## src/rtl/irig_b_seconds_to_time_pkg.sv

```systemverilog
// Shared IRIG-B time constants and the seconds-to-time converter state encoding.
// The BCD digit map indexes the flat digit register used by the converter.
package irig_b_seconds_to_time_pkg;

  localparam logic [31:0] SEC_PER_MIN       = 32'd60;
  localparam logic [31:0] SEC_PER_HOUR      = 32'd3600;
  localparam logic [31:0] SEC_PER_DAY       = 32'd86400;
  localparam logic [31:0] SEC_PER_YEAR      = 32'd31536000;
  localparam logic [31:0] SEC_PER_LEAP_YEAR = 32'd31622400;
  localparam logic [31:0] SEC_LIMIT_2100    = 32'd3155760000;

  typedef enum logic [2:0] {
    ST_IDLE, ST_YEAR, ST_DAY, ST_HOUR, ST_MIN, ST_SEC, ST_DONE
  } state_t;

  // Digit slots in the working BCD register, least significant digit of each field first
  localparam int NUM_DIGITS = 10;
  localparam int D_SEC_T = 0;
  localparam int D_MIN_U = 1;
  localparam int D_MIN_T = 2;
  localparam int D_HR_U  = 3;
  localparam int D_HR_T  = 4;
  localparam int D_DAY_U = 5;
  localparam int D_DAY_T = 6;
  localparam int D_DAY_H = 7;
  localparam int D_YR_U  = 8;
  localparam int D_YR_T  = 9;
  // Set where a digit takes its carry-in from the digit below it
  localparam logic [NUM_DIGITS-1:0] CHAIN_LINK = 10'b1011010100;

endpackage

```

## src/rtl/irig_b_seconds_to_time_bcd_digit_inc.sv

```systemverilog
// Single BCD digit increment with wrap 9->0 and carry-out.
module bcd_digit_inc (
  input  logic [3:0] digit,
  input  logic       inc,
  output logic [3:0] next,
  output logic       carry
);
  always_comb begin
    next  = digit;
    carry = 1'b0;
    if (inc) begin
      if (digit == 4'd9) begin
        next  = 4'd0;
        carry = 1'b1;
      end else begin
        next = digit + 4'd1;
      end
    end
  end
endmodule

```

## src/rtl/irig_b_seconds_to_time.sv

```systemverilog
// Seconds-since-2000 to IRIG-B BCD time fields by iterative subtraction.
// One subtraction per cycle; BCD counters track each successful step.
module irig_b_seconds_to_time
  import irig_b_seconds_to_time_pkg::*;
(
  input  logic        Clk,
  input  logic        Rst,
  input  logic [31:0] Seconds,
  input  logic        Seconds_vld,
  output logic [6:0]  TxSecond,
  output logic [6:0]  TxMinute,
  output logic [5:0]  TxHour,
  output logic [9:0]  TxDayOfYear,
  output logic [7:0]  TxYear,
  output logic        Tx_vld,
  output logic        Busy,
  output logic        Range_err
);

  state_t state, state_nxt;
  logic [31:0] rem;
  logic [31:0] sub_len;
  logic [1:0]  leap;
  logic        start, too_big, take;

  logic [NUM_DIGITS-1:0][3:0] dig, dig_nxt;
  logic [NUM_DIGITS-1:0]      step_req, step_in, carry;

  assign too_big = Seconds >= SEC_LIMIT_2100;
  assign start   = (state == ST_IDLE) && Seconds_vld && !too_big;
  assign take    = |step_req;
  assign Busy    = (state != ST_IDLE);

  always_ff @(posedge Clk or posedge Rst) begin
    if (Rst) state <= ST_IDLE;
    else     state <= state_nxt;
  end

  always_comb begin
    state_nxt = state;
    sub_len   = '0;
    step_req  = '0;
    unique case (state)
      ST_IDLE: if (start) state_nxt = ST_YEAR;
      ST_YEAR: begin
        sub_len = (leap == 2'd0) ? SEC_PER_LEAP_YEAR : SEC_PER_YEAR;
        if (rem >= sub_len) step_req[D_YR_U] = 1'b1;
        else                state_nxt = ST_DAY;
      end
      ST_DAY: begin
        sub_len = SEC_PER_DAY;
        if (rem >= sub_len) step_req[D_DAY_U] = 1'b1;
        else                state_nxt = ST_HOUR;
      end
      ST_HOUR: begin
        sub_len = SEC_PER_HOUR;
        if (rem >= sub_len) step_req[D_HR_U] = 1'b1;
        else                state_nxt = ST_MIN;
      end
      ST_MIN: begin
        sub_len = SEC_PER_MIN;
        if (rem >= sub_len) step_req[D_MIN_U] = 1'b1;
        else                state_nxt = ST_SEC;
      end
      ST_SEC: begin
        sub_len = 32'd10;
        if (rem >= sub_len) step_req[D_SEC_T] = 1'b1;
        else                state_nxt = ST_DONE;
      end
      ST_DONE: state_nxt = ST_IDLE;
      default: state_nxt = ST_IDLE;
    endcase
  end

  for (genvar i = 0; i < NUM_DIGITS; i++) begin : g_dig
    if (i == 0) begin : g_base
      assign step_in[i] = step_req[i];
    end else begin : g_link
      assign step_in[i] = step_req[i] | (CHAIN_LINK[i] & carry[i-1]);
    end
    bcd_digit_inc u_inc (
      .digit (dig[i]),
      .inc   (step_in[i]),
      .next  (dig_nxt[i]),
      .carry (carry[i])
    );
  end

  always_ff @(posedge Clk or posedge Rst) begin
    if (Rst) begin
      rem  <= '0;
      leap <= '0;
      dig  <= '0;
    end else if (start) begin
      rem          <= Seconds;
      leap         <= '0;
      dig          <= '0;
      dig[D_DAY_U] <= 4'd1;
    end else begin
      dig <= dig_nxt;
      if (take) rem <= rem - sub_len;
      if (step_req[D_YR_U]) leap <= leap + 2'd1;
    end
  end

  always_ff @(posedge Clk or posedge Rst) begin
    if (Rst) begin
      TxSecond    <= '0;
      TxMinute    <= '0;
      TxHour      <= '0;
      TxDayOfYear <= '0;
      TxYear      <= '0;
      Tx_vld      <= 1'b0;
      Range_err   <= 1'b0;
    end else begin
      Tx_vld    <= (state == ST_DONE);
      Range_err <= (state == ST_IDLE) && Seconds_vld && too_big;
      if (state == ST_DONE) begin
        TxSecond    <= {dig[D_SEC_T][2:0], rem[3:0]};
        TxMinute    <= {dig[D_MIN_T][2:0], dig[D_MIN_U]};
        TxHour      <= {dig[D_HR_T][1:0], dig[D_HR_U]};
        TxDayOfYear <= {dig[D_DAY_H][1:0], dig[D_DAY_T], dig[D_DAY_U]};
        TxYear      <= {dig[D_YR_T], dig[D_YR_U]};
      end
    end
  end

  // Top digit bits and field-top carries cannot be reached within the valid range
  logic unused_bits;
  assign unused_bits = ^{dig[D_SEC_T][3], dig[D_MIN_T][3], dig[D_HR_T][3:2], dig[D_DAY_H][3:2],
                         carry[D_SEC_T], carry[D_MIN_T], carry[D_HR_T], carry[D_DAY_H], carry[D_YR_T]};

endmodule

```

## config.mk

```make
export PLATFORM = asap7
export DESIGN_NAME = irig_b_seconds_to_time
export DESIGN_NICKNAME = d
export VERILOG_FILES = /design/src/rtl/irig_b_seconds_to_time_pkg.sv /design/src/rtl/irig_b_seconds_to_time_bcd_digit_inc.sv /design/src/rtl/irig_b_seconds_to_time.sv
export SDC_FILE = /design/constraint.sdc
export NUM_CORES = 1
export LEC_CHECK = 0
export BUFFER_PORTS_ARGS = -buffer_cell BUFx2_ASAP7_75t_R
export CORE_MARGIN = 2
export CORE_UTILIZATION = 61
export CORNER = TC
export CTS_BUF_LIST = BUFx4_ASAP7_75t_R BUFx8_ASAP7_75t_R
export DETAILED_ROUTE_END_ITERATION = 6
export GPL_TIMING_DRIVEN = 0
export PLACE_DENSITY = 0.83
export SYNTH_ARGS = -nofsm -noshare
export SYNTH_HDL_FRONTEND = slang
export SYNTH_SLANG_ARGS = --single-unit
```

## constraint.sdc

```tcl
# times in ps, capacitances in fF
create_clock -name Clk -period 743 [get_ports Clk]
set_clock_uncertainty 10 [all_clocks]
set_input_delay 74.3 -clock Clk [delete_from_list [all_inputs] [get_ports Clk]]
set_output_delay 74.3 -clock Clk [all_outputs]
set_load 3 [all_outputs]
```

## Yosys cells after proc, flatten, opt, wreduce, memory -nomap -nowiden

Index checks and enable logic that the tools add are counted.

- Memory bits (writable): 0
- Output and inout port bits: 41
- Memory bits (read-only): 0
- Latch bits: 0
- Register bits after elaboration: 117
- Input port bits: 35
- Memories kept: 0
- Word-level logic and storage cells: 134

- Order comparisons: 6
- Multipliers: 0
- Bitwise gates (word level): 0
- Mux-type cells: 54
- Shift operators: 0
- Eq/ne operators: 22
- Add/subtract/negate cells: 12
- Reduce and logical (&&, ||, !) cells: 20
- Div/mod/pow operators: 0

Operators by type and width:

| cell | number |
|---|---|
| 25-bit case mux with 5 select lines | 1 |
| 4-bit 2-to-1 mux | 20 |
| 32-bit 2-to-1 mux | 2 |
| 4-bit by 1-bit adder with 4-bit output, second input constant | 10 |
| 4-bit == test, second input constant | 10 |
| 40-bit 2-to-1 mux | 1 |
| 32-bit by 12-bit >= comparator with 1-bit output, second input constant | 1 |
| 32-bit by 17-bit >= comparator with 1-bit output, second input constant | 1 |
| 32-bit by 25-bit >= comparator with 1-bit output | 1 |
| 32-bit >= comparator, second input constant | 1 |
| 32-bit by 4-bit >= comparator with 1-bit output, second input constant | 1 |
| 32-bit by 6-bit >= comparator with 1-bit output, second input constant | 1 |
| 32-bit by 25-bit subtractor with 32-bit output | 1 |
| 2-bit nonzero test | 11 |
| 1-bit 2-to-1 mux | 20 |
| 18-bit 2-to-1 mux | 1 |
| 3-bit 2-to-1 mux | 6 |
| 3-bit case mux with 6 select lines | 1 |
| 2-bit != test, second input constant | 6 |
| 3-bit == test, second input constant | 3 |
| 3-bit by 2-bit == test with 1-bit output, second input constant | 2 |
| 6-bit AND reduction | 1 |
| 5-bit OR reduction | 1 |
| 2-bit 2-to-1 mux | 2 |
| other kinds (7) | 9 |

## Logic depth before layout (Yosys ltp)

Gate-level depths: netlist of the first run.

- Depth after elaboration: 8
- Depth in mapped cells: 14
- Mapped depth without buffers: 12

## Cells and area by module

From an unflattened synthesis of the first run, not the netlist that was laid out.

- Cell total of the unflattened synthesis: 962
- Area total of the unflattened synthesis: 124.440 sq um

By module, submodules not included:

| module | area an instance (sq um) | sequential area each (sq um) | instances | cells an instance |
|---|---|---|---|---|
| irig_b_seconds_to_time | 110.298 | 44.352 | 1 | 822 |
| bcd_digit_inc | 1.414 | 0.000 | 10 | 14 |

## Worst setup path after synthesis of the first run

No wires, ideal clock.

- Path type: reg-to-reg
- Start point: register state[1]
- End point: register rem[19]
- Cell stages (with the launch flop): 15
- Slack: 266.1 ps
- Clock period less this slack: 476.9 ps
- Data arrival time: 458.4 ps
- Required time: 724.5 ps
- Path buffers: 2
- Setup time: 8.5 ps
- Cells stage by stage: DFFASRHQNx1 > BUFx6f > INVx2 > BUFx3 > OR3x1 > OR2x2 > FAx1 > AO21x1 > OA221x2 > OA31x2 > OA211x2 > OR2x2 > AND5x1 > XNOR2x2 > AO21x1

- Word-level cells in the longest chain between the ends: 5
- Elaborated cells between the ends (all ways): 19
- Those cells by class: add/sub: 1; eq/ne: 5; mux: 8; reduce/logical: 5

Ends and longest elaborated chain:

| item | RTL line | text |
|---|---|---|
| start: declaration | irig_b_seconds_to_time.sv:20 | `state_t state, state_nxt;` |
| start signal: assignment | irig_b_seconds_to_time.sv:36 | `else state <= state_nxt;` |
| 3-bit == test (tied with other cells) | irig_b_seconds_to_time.sv:43 | `unique case (state)` |
| 25-bit case mux with 5 select lines | irig_b_seconds_to_time.sv:43 |  |
| 32-bit by 25-bit subtractor with 32-bit output | irig_b_seconds_to_time.sv:101 | `if (take) rem <= rem - sub_len;` |
| 32-bit 2-to-1 mux | irig_b_seconds_to_time.sv:101 |  |
| 32-bit 2-to-1 mux | irig_b_seconds_to_time.sv:94 | `end else if (start) begin` |
| end signal: assignment | irig_b_seconds_to_time.sv:95 | `rem <= Seconds;` |
| end signal: assignment | irig_b_seconds_to_time.sv:101 |  |
| end: declaration | irig_b_seconds_to_time.sv:21 | `logic [31:0] rem;` |

Parallel ways exist; a longest one is shown, timed or not. The select of a mux whose other input is x is not followed.
A chain may end at the register's enable or synchronous reset.

## Final worst setup path of the first run

- Start point: register state[2]
- End point: register rem[31]

Same word-level chain as after synthesis.

==> run metrics, run 1 <==
outcome finished clean; max_cap viols 0; Int Pwr between 200 and 250 µW; main combinational cell family by area after synthesis compound AO/OA/AOI/OAI gates; Synth Cell Area roughly 120 µm²; switching share of power 0.3252; Seq/Total Area, Yosys 0.3699; adder-cell share of the synthesized area 0.007174; die area about 320 µm²; post-cts resize count 0; Clock Latency Late Sink 79 ps; Switch Pwr between 90 and 100 µW; Reg2Reg Depth 13; Worst-path clk slew 17 ps; critical path capture point type flip-flop; fin crit share 0.7037; clk sinks between 100 and 150; die height between 15 and 20 µm; final std cells w/o fill around 1200; cell count after placement approximately 1200; Longest Clk Path Bufs 2; Antenna Cells 0; first-pass GRT wire length approximately 4.1 mm; CTS tree built; core box area 191.8 µm²; DRC 0; Worst path top cell family by delay compound AO/OA/AOI/OAI gates; # IOs 76; most frequent cells in the layout BUFx2 (133), DFFASRHQNx1 (117), TIEHIx1 (117), INVx1 (92), AO21x1 (89); nets@finish between 1000 and 1500; overall routing resource usage 0.09650; DR WL/cell between 2 and 2.5 µm; syn avg cell area between 0.1 and 0.15 µm²; Clk pwr share 0.582; DRT iter0 DRCs approximately 220; startpoint types flip-flop; P per Cell Area 2141 nW/µm²; H-tree Lvls 4; data arrival time of the critical path roughly 570 ps; WP buf/inv 3; CP max-delay cell DFFASRHQNx1; Initial Util 0.6250; vias around 9100; final setup vio count 0; commonest non-fill, non-tap cell in the layout BUFx2; num rows 51; simple-gate area share of the yosys netlist 0.2343; ys async rst share 1.000; CP Class flip-flop to flip-flop; worst hold path type primary input to flip-flop; IO buf count between 70 and 80; Final min period 522.9 ps; Yosys warning count 1; Flop pwr share 0.368; cell count along the critical path 13; vias per cell 7.350; hold path cells 2; RSZ-0062 raised after global routing no; vias in the first global route 8222; crit path cell chain BUFx3, INVx1, AND2x2, INVx1, FAx1, AO21x1, OA221x2, OA31x2, OA211x2, OR4x1, OA211x2, XNOR2x1, OA21x2; Area Growth Syn to Fin 15.89%; grt ovf 0; number of library cell types mapped by synthesis 43; first drt pass iteration count 4; largest net degree at the start of global routing 38; fmax around 1900 MHz; Static Leak approximately 140 nW; cells after synthesis between 900 and 1000; antenna viol nets, final 0; fraction of layout cells with a size suffix above 1 0.3854; die width 18.02 µm; Compound-Gate Fraction of Synth Area 0.2414; Hold Vio Cnt, Final 0; Num CTS Buffers 17; DP Wirelength roughly 2.0 mm; Critical Path RT 792 ps; FF+latch count, synth 117; crit-path max cell delay about 56 ps; Setup TNS 0 ps; Post-synth top flop DFFASRHQNx1; post-synthesis xor/xnor area fraction 0.06566; Peak supply drop 1.107 mV; Post-Route WL approximately 2.6 mm; combinational power share 0.050; Root Buffer BUFx4; Slew headroom 0.6862; critical path fanouts, max 8; Tightest Pin Transition about 100 ps; Slew Limit Fails 0; GP Congestion approximately 0.61
[cells in the mapped netlist, types with 2 or more instances]
master | instances | share of area
OR3x1 | 44 | 0.032
AND2x2 | 51 | 0.037
AOI21x1 | 10 | 0.0097
BUFx3 | 7 | 0.0051
AO21x1 | 89 | 0.065
NAND2x1 | 74 | 0.054
OA22x2 | 3 | 0.0036
OR2x2 | 22 | 0.016
OAI21x1 | 17 | 0.017
BUFx6f | 5 | 0.0061
INVx2 | 3 | 0.0015
AND3x1 | 46 | 0.034
AND5x1 | 7 | 0.0068
OR5x1 | 5 | 0.0049
AND4x2 | 2 | 0.0019
AO221x1 | 8 | 0.0097
DFFASRHQNx1 | 117 | 0.37
XOR2x2 | 13 | 0.017
AOI211x1 | 5 | 0.0073
OA211x2 | 24 | 0.023
MAJx2 | 5 | 0.0055
OA31x2 | 5 | 0.0091
NOR2x1 | 23 | 0.017
AO21x2 | 2 | 0.0017
AO22x1 | 5 | 0.0055
OR4x1 | 12 | 0.010
AO31x2 | 6 | 0.012
OA21x2 | 81 | 0.069
BUFx2 | 57 | 0.035
OAI22x1 | 2 | 0.0024
AO32x1 | 3 | 0.0029
INVx1 | 93 | 0.034
AND4x1 | 17 | 0.014
XNOR2x2 | 35 | 0.047
[sequential cells by signal, summed over array words and instances, names as in the netlist, 2 cells and up]
| register | count |
|---|---|
| leap | 2 |
| TxYear | 8 |
| TxSecond | 7 |
| TxDayOfYear | 10 |
| TxMinute | 7 |
| state | 3 |
| rem | 32 |
| dig | 40 |
| TxHour | 6 |
[power by group through the flow]
stage	registers, mW	clock network (mW)	logic, mW
6_report	0.110	0.173	0.0148
5_1_grt	0.109	0.180	0.0158
4_1_cts	0.110	0.173	0.0146
3_5_place_dp	0.113	0	0.0145
3_3_place_gp	0.113	0	0.0127
2_1_floorplan	0.113	0	0.00808
[final timing paths]
check | start | to | slack, ps
worst max-delay path | state[2] | rem[31] | 220
worst min-delay path | Seconds[0] | rem[0] | 6
worst max register to register | state[2] | rem[31] | 220
worst min register to register | dig[19] | dig[19] | 51
max in group asynchronous | Rst | rem[15] | 594
min in group asynchronous | Rst | TxHour[1] | 18
[per-stage QoR]
stage	worst slack, ps	util	area [µm²]	total power [mW]	hold WS (ps)
CTS	226.7	0.7244	139.0	0.2974	5.198
global route	205.5	0.7244	139.0	0.3050	2.347
detailed placement	230.8	0.7006	134.4	0.1270	51.52
finish	220.1	0.7244	139.0	0.2975	5.873
global placement	231.2	0.6955	133.4	0.1256	49.79
floorplan	266.1	-	125.0	0.1208	48.18
[routing by layer]
layer	GRT usage	share of wire	wire (µm)	vias to the layer above
M3	0.2110	0.53	1371	614
M5	0.02036	0.021	56	0
M6	0	0	0	0
M2	0.2119	0.35	901	4994
M4	0.02328	0.11	277	68
M7	0.0001745	0	0	-
M1	-	-	-	3409
[timing repair]
item,4_1_cts,5_1_grt
hold endpoints to repair,6,0
hold buffers,1,0
setup buffers,0,0
[logic make-up (layout without fill, tap and decap cells)]
group | after synthesis | in the layout
AND/OR/NAND/NOR | 307 | 307
buffers and inverters | 165 | 276
adder cells (fa/ha/maj) | 6 | 6
flip-flops | 117 | 117
AO/OA/AOI/OAI | 262 | 262
other | 1 | 117
XOR/XNOR | 49 | 49
[area by class of cell]
| type | instances | area, µm² |
|---|---|---|
| Sequential cell | 117 | 44.35 |
| Tap cell | 102 | 2.974 |
| Buffer | 69 | 5.497 |
| Inverter | 96 | 4.272 |
| Clock buffer | 18 | 3.003 |
| Clock inverter | 14 | 1.473 |
| Multi-Input combinational cell | 624 | 65.77 |
| Fill cell | 1019 | 52.88 |
| Tie cell | 117 | 5.118 |
| Timing Repair Buffer | 79 | 6.503 |
(Power assumes the default switching activity.)
==> inputs of run 2 (changes only) <==
- clock period: 743 -> 510 ps (I/O delays scaled with it)
==> run metrics, run 2 (synthesis gave the netlist of run 1 again) <==
Longest Clk Path Bufs 2 (unchanged); IO buf count 75 (unchanged); Critical Path RT 559 ps (-233 ps); die height 18.02 µm (unchanged); P per Cell Area 3092 nW/µm² (+44%); Setup TNS 0 ps (unchanged); critical path capture point type flip-flop; final core occ 0.7381 (+0.01376); max FFs per register 40 (unchanged); Tightest Pin Transition 77.87 ps (-22.54 ps); RSZ-0062 raised after global routing no; Slew Limit Fails 0 (unchanged); GP Congestion 0.6114 (unchanged); cell count along the critical path 14 (+1); first drt pass iteration count 4 (unchanged); fillers 981 (-3.7%); nets@finish 1193 (+3.1%); hold path cells 4 (+2); area post-placement 134.4 µm² (unchanged); CP Class flip-flop to flip-flop; crit path cell chain BUFx6f, INVx2, BUFx3, OR3x1, OR2x2, FAx1, AO21x1, OA221x2, OA31x2, OA211x2, OR4x1, OA211x2, XNOR2x1, OA21x2; die area 324.7 µm² (unchanged); Final min period 495.0 ps (-27.90 ps); Post-Route WL 2.672 mm (+2.5%); Worst path top cell family by delay compound AO/OA/AOI/OAI gates; overall routing resource usage 0.09792 (+0.001416); most used cell, CP OA211x2; clk sinks 117 (unchanged); vias 9224 (+1.5%); Clk pwr share 0.575 (-0.007); crit-path max cell delay 61 ps (+4 ps); Design Area, Final 141.6 µm² (+1.9%); Worst-path clk slew 17 ps (about the same); DRT iter0 DRCs 228 (+2.2%); Top reg by flops dig; Static Leak 140.6 nW (+1.9%); num rows 51 (unchanged); largest net degree at the start of global routing 38 (unchanged); first-pass GRT wire length 4.154 mm (+1.4%); Area Growth Syn to Fin 18.09%; vias in the first global route 8374 (+1.8%); max_cap viols 0 (unchanged); fraction of layout cells with a size suffix above 1 0.4043 (+0.01891); DP Worst Slack -2.165 ps (-233.0 ps); data arrival time of the critical path 544 ps (-28 ps); outcome finished clean; DR WL/cell 2.101 µm (-0.37%); DRC 0 (unchanged); most frequent cells in the layout BUFx2 (168), DFFASRHQNx1 (117), TIEHIx1 (117), INVx1 (92), AO21x1 (89); critical path fanouts, max 10 (+2); Num CTS Buffers 17 (unchanged); # IOs 76 (unchanged); startpoint types flip-flop; vias per cell 7.252 (-1.3%); Switch Pwr 142.1 µW (+47%); Final Power 437.8 µW (+47%); WHS 4.239 ps (-1.634 ps); PnR worst setup slack 15.04 ps (-205.1 ps); worst hold path type primary input to flip-flop; core box area 191.8 µm² (unchanged); fmax 2020 MHz (+5.6%); Antenna Cells 0 (unchanged); grt ovf 0 (unchanged); fin crit share 0.9705 (+0.2668); Hold Vio Cnt, Final 0 (unchanged); H-tree Lvls 4 (unchanged); final setup vio count 0 (unchanged); combinational power share 0.060 (+0.010); Int Pwr 295.6 µW (+47%); commonest non-fill, non-tap cell in the layout BUFx2; WP buf/inv 3 (unchanged); Reg2Reg Depth 14 (+1); CP max-delay cell DFFASRHQNx1; Peak supply drop 1.617 mV (+46%); final std cells w/o fill 1272 (+2.9%); Flop pwr share 0.365 (-0.003); Clock Latency Late Sink 79 ps (about the same); cell count after placement 1203 (unchanged); CTS tree built; Initial Util 0.6250 (unchanged); Slew headroom 0.7567 (+0.07042); switching share of power 0.3246 (-0.0005373); biggest regs dig x40, rem x32, TxDayOfYear x10; DP Wirelength 1.974 mm (unchanged); Root Buffer BUFx4; die width 18.02 µm (unchanged); antenna viol nets, final 0 (unchanged)
## run 2: metal layers
| layer | global-route usage | up-vias | wire [µm] |
|---|---|---|---|
| M7 | 0.0001745 | - | 0 |
| M6 | 0 | 0 | 0 |
| M5 | 0.02322 | 0 | 73 |
| M4 | 0.02316 | 82 | 315 |
| M3 | 0.2135 | 654 | 1396 |
| M2 | 0.2139 | 5007 | 886 |
| M1 | - | 3481 | - |
## run 2: tightest hold or removal path, stage by stage
cell and delay [ps]:
BUFx2 17, INVx1 7, AO32x1 21, NOR2x1 11
## run 2: repair_timing
| action | CTS | global route |
|---|---|---|
| setup endpoints to repair | 3 | 0 |
| resized for setup | 0 | 0 |
| endpoints found under the hold margin | 42 | 11 |
| setup buffers | 1 | 0 |
| hold buffers | 25 | 11 |
## run 2: path summary, 6_finish.rpt
check / end / startpoint / slack (ps)
min in group asynchronous: TxSecond[6] / Rst / 13
worst max register to register: rem[31] / state[1] / 15
worst max-delay path: rem[31] / state[1] / 15
worst min register to register: dig[19] / dig[19] / 50
max in group asynchronous: rem[11] / Rst / 365
worst min-delay path: rem[16] / Seconds[16] / 4
## run 2: power by group through the flow
| stage | Combinational (mW) | Clock, mW | Sequential (mW) |
|---|---|---|---|
| finish | 0.0262 | 0.252 | 0.160 |
| global route | 0.0277 | 0.262 | 0.159 |
| CTS | 0.0241 | 0.252 | 0.160 |
| detailed placement | 0.0211 | 0 | 0.164 |
| global placement | 0.0185 | 0 | 0.164 |
| floorplan | 0.0117 | 0 | 0.164 |
## run 2: area by class of cell
class	instances	area, µm²	area share
Clock inverter	14	1.473	0.01040
Sequential cell	117	44.35	0.3132
Tap cell	102	2.974	0.02100
Tie cell	117	5.118	0.03614
Multi-Input combinational cell	624	65.77	0.4645
Inverter	96	4.272	0.03017
Buffer	69	5.497	0.03882
Timing Repair Buffer	115	9.142	0.06456
Clock buffer	18	3.003	0.02121
==> inputs of run 3 (changes only) <==
- ABC_AREA: not set -> 1
- CAP_MARGIN: not set -> 20
- PLACE_DENSITY: 0.83 -> 0.87
==> run metrics, run 3 <==
Final min period 464.1 ps (-30.89 ps); die area 349.5 µm² (+7.6%); DR WL/cell 2.042 µm (-2.8%); P per Cell Area 16720 nW/µm² (+440%); CTS tree built; fmax 2155 MHz (+6.7%); nets@finish 1330 (+11%); DRT iter0 DRCs 153 (-33%); post-synth top area share 0.3366 (-0.03328); Multi-input gate area 75.61 µm² (+15%); critical path fanouts, max 8 (-2); Final Power 2.549 mW (+480%); Longest Clk Path Bufs 2 (unchanged); CP max-delay cell DFFASRHQNx1; crit-path max cell delay 59 ps (about the same); max FFs per register 40 (unchanged); ys async rst share 1.000 (unchanged); synth cell count leaders INVx1 (185), DFFASRHQNx1 (117), NOR2x1 (111); outcome finished clean; CP Class flip-flop to flip-flop; die height 18.70 µm (+3.8%); DP Wirelength 2.276 mm (+15%); startpoint types flip-flop; most used cell, CP AOI21x1; antenna viol nets, final 0 (unchanged); Seq/Total Area, Yosys 0.3366 (-0.03328); fraction of layout cells with a size suffix above 1 0.2433 (-0.1610); ranking of synthesized cells by area DFFASRHQNx1 (34%), NOR2x1 (7.4%), OAI21x1 (7.1%), AO21x1 (6.4%), INVx1 (6.1%); IO buf count 75 (unchanged); vias 9934 (+7.7%); number of library cell types mapped by synthesis 49 (+14%); num rows 53 (+3.9%); Post-synth top flop DFFASRHQNx1; grt ovf 0 (unchanged); biggest regs dig x40, rem x32, TxDayOfYear x10; data arrival time of the critical path 512 ps (-33 ps); hold path cells 4 (unchanged); max_cap viols 0 (unchanged); Initial Util 0.6292 (+0.004164); FF+latch count, synth 117 (unchanged); final core occ 0.7282 (-0.009916); vias in the first global route 9108 (+8.8%); critical path capture point type flip-flop; GP Congestion 0.6060 (-0.88%); die width 18.70 µm (+3.8%); RSZ-0062 raised after global routing no; Post-Route WL 2.885 mm (+8.0%); worst hold path type primary input to flip-flop; first-pass GRT wire length 4.537 mm (+9.2%); Root Buffer BUFx4; Clock Latency Late Sink 79 ps (about the same); syn avg cell area 0.1242 µm² (-6.1%); DRC 0 (unchanged); fillers 1116 (+14%); top-count cell post-synth INVx1; Slew Limit Fails 0 (unchanged); Setup TNS 0 ps (unchanged); largest net degree at the start of global routing 48 (+26%); most frequent cells in the layout INVx1 (184), DFFASRHQNx1 (117), TIEHIx1 (117), BUFx2 (116), NOR2x1 (111); Antenna Cells 0 (unchanged); # IOs 76 (unchanged); Peak supply drop 5.549 mV (+240%); cells after synthesis 1061 (+17%); overall routing resource usage 0.1006 (+0.002656); Synth area leader DFFASRHQNx1; Critical path origin state[2]; Yosys warning count 1 (unchanged); clk sinks 117 (unchanged); Reg area 44.35 µm² (unchanged); WHS 2.272 ps (-1.968 ps); RR Startpoint state[2]; fin crit share 0.9099 (-0.06057); crit path cell chain BUFx10, INVx3, NAND2x1, NOR2x1, NAND2x1, FAx1, AOI21x1, NAND3x1, OAI21x1, AOI21x1, OAI21x1, XOR2x2, AO21x1, AOI21x1; Critical Path RT 558 ps (-2 ps); H-tree Lvls 4 (unchanged); Setup crit end rem[15]; DP Worst Slack 47.91 ps (+50.07 ps); Synth Cell Area 131.8 µm² (+9.9%); Num CTS Buffers 17 (unchanged); R2R Setup Slk 46 ps (+31 ps); Worst-path clk slew 18 ps (about the same); Area Growth Syn to Fin 15.74%; post-cts resize count 0 (unchanged); Tightest Pin Transition 110.8 ps (+32.90 ps); Top reg by flops dig; vias per cell 7.030 (-3.0%); PnR worst setup slack 45.93 ps (+30.89 ps); Slew headroom 0.6538 (-0.1028); RR Endpoint rem[15]; Reg2Reg Depth 14 (unchanged); Static Leak 107.8 nW (-23%); core box area 209.4 µm² (+9.2%); Hold Vio Cnt, Final 0 (unchanged); commonest non-fill, non-tap cell in the layout INVx1; first drt pass iteration count 4 (unchanged); final setup vio count 0 (unchanged)
==> run 3: cell count changes in the layout (fill, tap and decap cells not counted), moves of 9 or more <==
cell,delta
OA21x2,-59
XOR2x2,+28
OA211x2,-22
OR2x2,-17
OR3x1,-18
AOI21x1,+52
NOR2x2,+9
NAND2x1,+15
NAND3x1,+14
INVx1,+92
XNOR2x2,-32
OAI21x1,+63
BUFx2,-52
NOR2x1,+88
==> run 3: how the worst min path moves through the flow <==
| stage | startpoint | to | slack, ps |
|---|---|---|---|
| 2_1_floorplan | dig[10] | dig[10] | 46 |
| 3_3_place_gp | dig[10] | dig[10] | 48 |
| 3_5_place_dp | dig[10] | dig[10] | 48 |
| 4_1_cts | Seconds[22] | rem[22] | 0.02 |
| 5_1_grt | Seconds[13] | rem[13] | 0.2 |
| 6_report | Seconds[16] | rem[16] | 2 |
==> run 3: per-stage QoR <==
step	cell area, µm²	instances
2_1_floorplan	136.8	1177
3_3_place_gp	145.4	1358
3_5_place_dp	146.3	1360
4_1_cts	152.4	1412
5_1_grt	152.5	1413
6_report	152.5	1413
==> run 3: layout make-up <==
type / count / area share
multi-input cells: 718 / 0.4958
flip-flops and latches: 117 / 0.2909
inverters: 194 / 0.05842
repair buffers: 98 / 0.05163
tie cells: 117 / 0.03356
clock buffers: 19 / 0.02132
well taps: 106 / 0.02027
plain buffers: 31 / 0.01884
clock inverters: 13 / 0.009274
==> run 3: per-layer routing <==
layer | up-vias | routed length [µm] | global-route usage
M4 | 74 | 359 | 0.02908
M3 | 680 | 1497 | 0.2172
M7 | - | 0 | 0
M1 | 3758 | - | -
M6 | 0 | 0 | 0
M5 | 0 | 61 | 0.01859
M2 | 5422 | 967 | 0.2220
==> run 3: logic make-up after synthesis <==
group,Yosys count,synth area share
adder cells (fa/ha/maj),6,0.006529
flip-flops,117,0.3366
XOR/XNOR,45,0.05489
buffers and inverters,225,0.08919
AND/OR/NAND/NOR,387,0.2838
AO/OA/AOI/OAI,280,0.2286
other,1,0.0003320
==> run 3: worst max-delay path: cells and delay by family, from the launching register on <==
| kind | cells | cell delay, ps |
|---|---|---|
| flops | 1 | 59 |
| buf+inv | 2 | 44 |
| simple gates | 4 | 106 |
| xor+xnor | 1 | 34 |
| fa+ha+maj | 1 | 34 |
| compound gates | 6 | 152 |
==> run 3: timing repair <==
action	in CTS	in global routing
setup buffers	0	0
hold buffers	20	1
endpoints found under the hold margin	46	1
==> run 3: where the power goes <==
part	total [mW]	internal, mW	switching (mW)
clock network	0.260	0.135	0.125
logic	1.77	0.723	1.04
registers	0.521	0.404	0.117
